### src/rtl/fetch_seq.sv
// fetch_seq: fetch/execute sequencer for the 8-bit microprocessor.
// Owns the program counter, fetches a two-byte instruction (opcode byte, then
// address byte) into the instruction register, launches execute and waits for
// it to finish. A memory read that goes unanswered for TIMEOUT cycles parks the
// sequencer in FAULT with a sticky bus_err until reset.
module fetch_seq #(
  parameter int ADDR_W  = 8,
  parameter int TIMEOUT = 15,
  parameter int RST_PC  = 0
) (
  input  logic              clk,
  input  logic              reset,
  input  logic              start,
  input  logic              halt_req,
  input  logic              mem_ack,
  input  logic              exec_done,
  input  logic              pc_load,
  input  logic [ADDR_W-1:0] pc_in,
  output logic              mem_rd,
  output logic [ADDR_W-1:0] pc,
  output logic              LOAD_IRU,
  output logic              LOAD_IRL,
  output logic              exec_go,
  output logic              busy,
  output logic              bus_err
);

  // Wait counter must hold values 0..TIMEOUT-1.
  localparam int CNT_W = (TIMEOUT > 1) ? $clog2(TIMEOUT) : 1;
  localparam logic [CNT_W-1:0] WAIT_LAST = CNT_W'(TIMEOUT - 1);
  localparam logic [ADDR_W-1:0] PC_RESET = ADDR_W'(RST_PC);

  typedef enum logic [2:0] {
    S_IDLE    = 3'd0,
    S_RD_U    = 3'd1,
    S_LD_U    = 3'd2,
    S_RD_L    = 3'd3,
    S_LD_L    = 3'd4,
    S_EXEC    = 3'd5,
    S_WAIT_EX = 3'd6,
    S_FAULT   = 3'd7
  } state_t;

  state_t            state_q, state_d;
  logic [ADDR_W-1:0] pc_q, pc_d;
  logic [CNT_W-1:0]  wait_q, wait_d;
  logic              bus_err_q, bus_err_d;
  logic              mem_rd_q, mem_rd_d;
  logic              load_iru_q, load_iru_d;
  logic              load_irl_q, load_irl_d;
  logic              exec_go_q, exec_go_d;
  logic              busy_q, busy_d;

  // Next-state, program counter and wait-counter logic; outputs are decoded
  // from the next state so the registered outputs track the current state.
  always_comb begin
    state_d   = state_q;
    pc_d      = pc_q;
    wait_d    = wait_q;
    bus_err_d = bus_err_q;

    case (state_q)
      S_IDLE: begin
        if (start) begin
          state_d = S_RD_U;
          wait_d  = '0;
        end
      end
      S_RD_U, S_RD_L: begin
        if (mem_ack) begin
          state_d = (state_q == S_RD_U) ? S_LD_U : S_LD_L;
        end else if (wait_q == WAIT_LAST) begin
          state_d   = S_FAULT;
          bus_err_d = 1'b1;
        end else begin
          wait_d = wait_q + 1'b1;
        end
      end
      S_LD_U: begin
        pc_d    = pc_q + 1'b1;
        state_d = S_RD_L;
        wait_d  = '0;
      end
      S_LD_L: begin
        pc_d    = pc_q + 1'b1;
        state_d = S_EXEC;
      end
      S_EXEC: begin
        state_d = S_WAIT_EX;
      end
      S_WAIT_EX: begin
        if (exec_done) begin
          if (pc_load) begin
            pc_d = pc_in;
          end
          // halt is only honoured here, at the instruction boundary.
          state_d = halt_req ? S_IDLE : S_RD_U;
          wait_d  = '0;
        end
      end
      S_FAULT: begin
        state_d = S_FAULT;
      end
      default: begin
        state_d = S_IDLE;
      end
    endcase

    mem_rd_d   = (state_d == S_RD_U) || (state_d == S_RD_L);
    load_iru_d = (state_d == S_LD_U);
    load_irl_d = (state_d == S_LD_L);
    exec_go_d  = (state_d == S_EXEC);
    busy_d     = (state_d != S_IDLE) && (state_d != S_FAULT);
  end

  // Single state register for the sequencer and its Moore outputs.
  always_ff @(posedge clk or negedge reset) begin
    if (!reset) begin
      state_q    <= S_IDLE;
      pc_q       <= PC_RESET;
      wait_q     <= '0;
      bus_err_q  <= 1'b0;
      mem_rd_q   <= 1'b0;
      load_iru_q <= 1'b0;
      load_irl_q <= 1'b0;
      exec_go_q  <= 1'b0;
      busy_q     <= 1'b0;
    end else begin
      state_q    <= state_d;
      pc_q       <= pc_d;
      wait_q     <= wait_d;
      bus_err_q  <= bus_err_d;
      mem_rd_q   <= mem_rd_d;
      load_iru_q <= load_iru_d;
      load_irl_q <= load_irl_d;
      exec_go_q  <= exec_go_d;
      busy_q     <= busy_d;
    end
  end

  assign mem_rd   = mem_rd_q;
  assign pc       = pc_q;
  assign LOAD_IRU = load_iru_q;
  assign LOAD_IRL = load_irl_q;
  assign exec_go  = exec_go_q;
  assign busy     = busy_q;
  assign bus_err  = bus_err_q;

endmodule
### config.mk
export PLATFORM = asap7
export DESIGN_NAME = fetch_seq
export DESIGN_NICKNAME = d
export VERILOG_FILES = /design/src/rtl/fetch_seq.sv
export SDC_FILE = /design/constraint.sdc
export NUM_CORES = 1
export LEC_CHECK = 0
export ABC_AREA = 1
export BUFFER_PORTS_ARGS = -buffer_cell BUFx2_ASAP7_75t_R
export CORE_ASPECT_RATIO = 1.2
export CORE_MARGIN = 3
export CORE_UTILIZATION = 40
export CORNER = BC
export DETAILED_ROUTE_END_ITERATION = 16
export MAX_ROUTING_LAYER = M5
export PLACE_DENSITY = 0.6
export SYNTH_ARGS = -nofsm -noshare
export SYNTH_HDL_FRONTEND = slang
export SYNTH_SLANG_ARGS = --single-unit
### constraint.sdc
# times in ps, capacitances in fF
create_clock -name clk -period 210 [get_ports clk]
set_input_delay 42 -clock clk [delete_from_list [all_inputs] [get_ports clk]]
set_output_delay 42 -clock clk [all_outputs]
set_load 0.5 [all_outputs]
==> results of run 1 <==
cells in the mapped netlist, types with 3 or more instances:
cell type | count | area, um^2
NAND2x1 | 9 | 0.7873
AND3x1 | 4 | 0.3499
INVx2 | 3 | 0.1750
DFFASRHQNx1 | 21 | 7.961
NOR2x2 | 3 | 0.4374
OAI21x1 | 8 | 0.9331
AND2x2 | 7 | 0.6124
AO21x1 | 11 | 0.9623
INVx3 | 3 | 0.2187
NOR2x1 | 18 | 1.575
INVx1 | 25 | 1.094
AOI21x1 | 3 | 0.3499
OA21x2 | 8 | 0.8165
XOR2x2 | 3 | 0.4811
stage by stage:
step / power (mW) / instances / cell area (um^2)
finish: 0.9988 / 254 / 24.32
detailed placement: 0.9381 / 250 / 24.03
CTS: 1.010 / 254 / 24.32
global route: 1.046 / 254 / 24.32
floorplan: 0.8532 / 167 / 20.56
global placement: 0.9324 / 250 / 24.03
final cells by class:
class                   count  area [um^2]  share of cell area, %
multi-input cells          90        9.608                  39.51
flip-flops and latches     21        7.961                  32.73
repair buffers             31        2.304                  9.472
inverters                  33        1.662                  6.835
well taps                  54        1.575                  6.475
tie cells                  21       0.9185                  3.777
clock buffers               4       0.2916                  1.199
placed cells by master, fill, tap and decap left out, types with 2 or more instances in the layout:
cell / instances
AOI21x1: 3
INVx1: 25
BUFx2: 32
INVx3: 3
INVx4: 2
OA21x2: 8
AND3x1: 4
XOR2x2: 3
AND2x2: 7
OR3x1: 2
BUFx3: 3
TIEHIx1: 21
AO221x1: 2
INVx2: 3
OAI21x1: 8
NAND2x1: 9
NOR2x1: 18
AO21x1: 11
NOR2x2: 3
NAND2x2: 2
DFFASRHQNx1: 21
NAND3x1: 2
AO22x2: 2
state kept, by name (all words and copies together), names as in the netlist:
register,count
bus_err,1
LOAD_IRL,1
pc,8
busy,1
state_q,3
mem_rd,1
wait_q,4
LOAD_IRU,1
exec_go,1
worst max path at each step:
stage               cells past startpoint  slack, ps       start  endpoint
finish                                  8         13  state_q[1]     pc[0]
global route                            8          4  state_q[1]     pc[0]
global placement                        7         20  state_q[1]     pc[0]
detailed placement                      7         17  state_q[1]     pc[0]
CTS                                     8         12  state_q[1]     pc[1]
floorplan                               8         17  state_q[0]     pc[7]
cell families after synthesis:
family / after synthesis / share of synthesized area, %
other: 1 / 0.2222
xor gates and xnor gates: 3 / 2.444
AOI/OAI and AO/OA: 35 / 19.26
and+or+nand+nor: 52 / 27.11
buffers and inverters: 35 / 10.52
DFF: 21 / 40.44
metal layers:
layer / vias to the layer above / track usage (%) / wire length, um
M2: 704 / 5.791 / 143
M5: 0 / 1.296 / 17
M3: 61 / 5.791 / 198
M1: 542 / - / -
M7: - / - / 0
M4: 21 / 1.257 / 32
M6: 0 / - / 0
power groups by stage:
stage	Combinational (mW)	Clock [mW]	Sequential [mW]
floorplan	0.564	0	0.289
global placement	0.631	0	0.302
detailed placement	0.636	0	0.302
CTS	0.638	0.0737	0.298
global route	0.666	0.0783	0.302
finish	0.628	0.0725	0.298
worst max-delay path, delay by kind of cell, from the launching register on:
family | cells | cell delay (ps)
buffers and inverters | 3 | 34
DFF | 1 | 63
and+or+nand+nor | 3 | 56
AOI/OAI and AO/OA | 2 | 29
==> results.yml, run 1 <==
power_and_ir_drop:
  power_density_nw_per_um2: 41070
  pwr-share-comb_pct: 62.9
  peakVddDrop_mv: 7.114
  seq_power_share_pct: 29.8
  p_leak_nw: 11.62
  intPower_uw: 540.4
  switchingPower_uw: 458.3
  clockPowerShare_pct: 7.3
  netSwitchingFraction_pct: 45.89
drt:
  dr.pass1.iters: 4
  drtIter0Drc: 29
  viasPerCell: 5.228
  vias: 1328
  drc: 0
  wl_um: 392
  wire_per_inst_um: 1.543
  antenna_left: 0
floorplan:
  ioPinCount: 29
  num_rows: 27
  die-area_um2: 169.7
  chipHeight_um: 13.68
  core_um2: 46.45
  fp.dieW_um: 12.40
  start_util_pct: 42.37
timing:
  period_share_pct: 93.96
  drv_slew: 0
  whs_ps: 11.27
  setup_viol: 0
  rsz0062_at_grt: "no"
  min_period_ps: 197.3
  worst_pin_slew_ps: 71.07
  tns_ps: 0
  skew_ps: 2.803
  slew_headroom_pct: 77.79
  layout_setup_ws_ps: 12.69
  hold_violations: 0
  fmax_ghz: 5.068
run:
  maxCapViolations: 0
placed_design:
  gp_congestion: 0.5275
  portBuffers: 28
  post-place-ws_ps: 17.46
  dp.final_hpwl_um: 333.9
setup_path:
  crit_path_top_delay_cell: "DFFASRHQNx1"
  crit_path_end_kind: "flop"
  slowest_delay_ps: 63
  r2r_setup_slack_ps: 13
  crit_chain: "INVx3 -> NAND2x1 -> INVx2 -> AOI21x1 -> INVx4 -> NOR2x2 -> AND2x2 -> AO21x1"
  ff2ff_path_depth: 8
  cp.arrival_ps: 220
  path_class: "reg2reg"
  r2r-end: "pc[0]"
  critPathLaunchType: "flop"
  worstPathRequired_ps: 233
  r2r_start: "state_q[1]"
  cp_max_fo: 8
status:
  outcome: "complete, no violations"
grt:
  grt_pass1_vias: 1316
  grt_max_degree: 22
  grt_use_total_pct: 3.783
  grt_overflow: 0
  grt_pass1_wl_um: 636
synth:
  async_flop_share_pct: 100.0
  dominantRegCellSynth: "DFFASRHQNx1"
  postSynthCellCount: 147
  syn-cell-area_um2: 19.68
  ys_warn_count: 1
  ys_types: 29
  synth_area_per_cell_um2: 0.1339
  ys_seq_elements: 21
  yosysSeqAreaShare_pct: 40.44
clock_network:
  post-cts-setup-buffer-count: 0
  cts_tree: "done"
  cts-root-buf: "BUFx2"
  clock_sinks: 21
  insertion_delay_ps: 35
  numCtsBuffers: 3
  htreeDepth: 1
  clock_path_buffers: 2
  postCtsHoldBufs: 0
  ctsResizeCount: 0
  clk_pin_slew_ps: 27
final_layout:
  fin_util_pct: 52.35
  final_net_count: 216
  drive_gt1_share_pct: 35.50
  diodes: 0
  final.fill_count: 272
  syn_to_final_growth_pct: 23.56
min_path:
  hp-class: "in2async"
(Power assumes the default switching activity.)
==> run 2: changes to the inputs <==
- GPL_TIMING_DRIVEN: not set -> 0
- SLEW_MARGIN: not set -> 20
==> results.yml, run 2 (synthesized netlist as in run 1, its figures left out) <==
status:
  outcome: "complete, no violations"
drt:
  wire_per_inst_um: 1.589
  wl_um: 410
  drc: 0
  drtIter0Drc: 42
  viasPerCell: 5.256
  dr.pass1.iters: 4
  antenna_left: 0
  vias: 1356
placed_design:
  portBuffers: 28
  dp.final_hpwl_um: 332.5
  gp_congestion: 0.5227
  post-place-ws_ps: 3.454
clock_network:
  htreeDepth: 1
  ctsResizeCount: 0
  clock_path_buffers: 2
  cts_tree: "done"
  cts-root-buf: "BUFx2"
  clock_sinks: 21
  numCtsBuffers: 3
  clk_pin_slew_ps: 29
  insertion_delay_ps: 36
setup_path:
  crit_path_end_kind: "flop"
  critPathLaunchType: "flop"
  crit_path_top_delay_cell: "DFFASRHQNx1"
  crit_chain: "INVx3 -> NAND2x1 -> INVx2 -> AOI21x1 -> INVx4 -> BUFx12f -> NAND3x2 -> OAI21x1 -> AOI21x1"
  worstPathRequired_ps: 233
  crit_top_cell: "AOI21x1"
  cp.arrival_ps: 220
  slowest_delay_ps: 62
  cp_max_fo: 10
  path_class: "reg2reg"
power_and_ir_drop:
  power_density_nw_per_um2: 42220
  switchingPower_uw: 472.9
  intPower_uw: 578.5
  p_leak_nw: 12.16
  seq_power_share_pct: 26.8
  power.total_mw: 1.051
  pwr-share-comb_pct: 66.3
  peakVddDrop_mv: 7.294
  netSwitchingFraction_pct: 44.98
  clockPowerShare_pct: 6.9
run:
  maxCapViolations: 0
timing:
  fmax_ghz: 5.072
  worst_pin_slew_ps: 70.30
  period_share_pct: 93.88
  whs_ps: 10.65
  min_period_ps: 197.2
  tns_ps: 0
  skew_ps: 3.900
  hold_violations: 0
  drv_slew: 0
  slew_headroom_pct: 78.03
  rsz0062_at_grt: "no"
  setup_viol: 0
  layout_setup_ws_ps: 12.85
grt:
  m4_usage_pct: 1.447
  grt_pass1_vias: 1352
  grt_use_total_pct: 3.877
  grt_overflow: 0
  top_usage_layer: "M3"
  m2_usage_pct: 5.687
  grt_max_degree: 22
  m3_usage_pct: 5.722
  grt_pass1_wl_um: 654
floorplan:
  num_rows: 27
  core_um2: 46.45
  die-area_um2: 169.7
  chipHeight_um: 13.68
  ioPinCount: 29
  fp.dieW_um: 12.40
  start_util_pct: 42.37
final_layout:
  final_net_count: 220
  diodes: 0
  layout_common_cells: "32 x BUFx2, 25 x INVx1, 21 x DFFASRHQNx1, 21 x TIEHIx1, 18 x NOR2x1"
  drive_gt1_share_pct: 36.76
  largest_reg_flops: 8
  fin_util_pct: 53.61
  final_common_cell: "BUFx2"
  syn_to_final_growth_pct: 26.52
min_path:
  hp-class: "in2async"
-- run 2: area by class of cell --
class                           instances  area (um^2)
Fill cell                             265        21.55
Multi-Input combinational cell         90        9.608
Buffer                                  2       0.4082
Inverter                               33        1.662
Tap cell                               54        1.575
Tie cell                               21       0.9185
Timing Repair Buffer                   33        2.479
Sequential cell                        21        7.961
Clock buffer                            4       0.2916
-- run 2: repair_timing --
action	in CTS	in global routing
setup buffers	2	3
hold buffers	0	0
pin swaps	0	1
endpoints found under the setup margin	1	1
-- run 2: critical path, delay by kind of cell (launching register included) --
family	cells	cell delay [ps]
AO/OA/AOI/OAI	3	38
buffers and inverters	4	45
flip-flops	1	62
AND/OR/NAND/NOR	2	36
-- run 2: worst paths after layout --
path	start	endpoint	slack (ps)	cells after the start
max	state_q[1]	pc[7]	13	9
min	reset	pc[4]	11	1
max reg2reg	state_q[1]	pc[7]	13	9
min reg2reg	bus_err	bus_err	38	1
max in group asynchronous	reset	state_q[2]	182	1
min in group clk	pc_in[6]	pc[6]	17	3
-- run 2: layer usage --
metal,up-vias,routed length (um)
M1,550,-
M3,56,202
M6,0,0
M7,-,0
M2,726,146
M5,0,24
M4,24,37
-- run 2: per-stage QoR --
step,area (um^2),cells
final,24.90,258
after floorplan,20.56,167
after CTS,24.64,255
after global placement,24.17,249
after detailed placement,24.17,249
after global routing,24.90,258
-- run 2: power groups by stage --
stage	Clock [mW]	Sequential, mW	Combinational [mW]
2_1_floorplan	0	0.289	0.564
3_3_place_gp	0	0.294	0.655
3_5_place_dp	0	0.295	0.662
4_1_cts	0.0736	0.283	0.684
5_1_grt	0.0792	0.286	0.734
6_report	0.0730	0.282	0.697
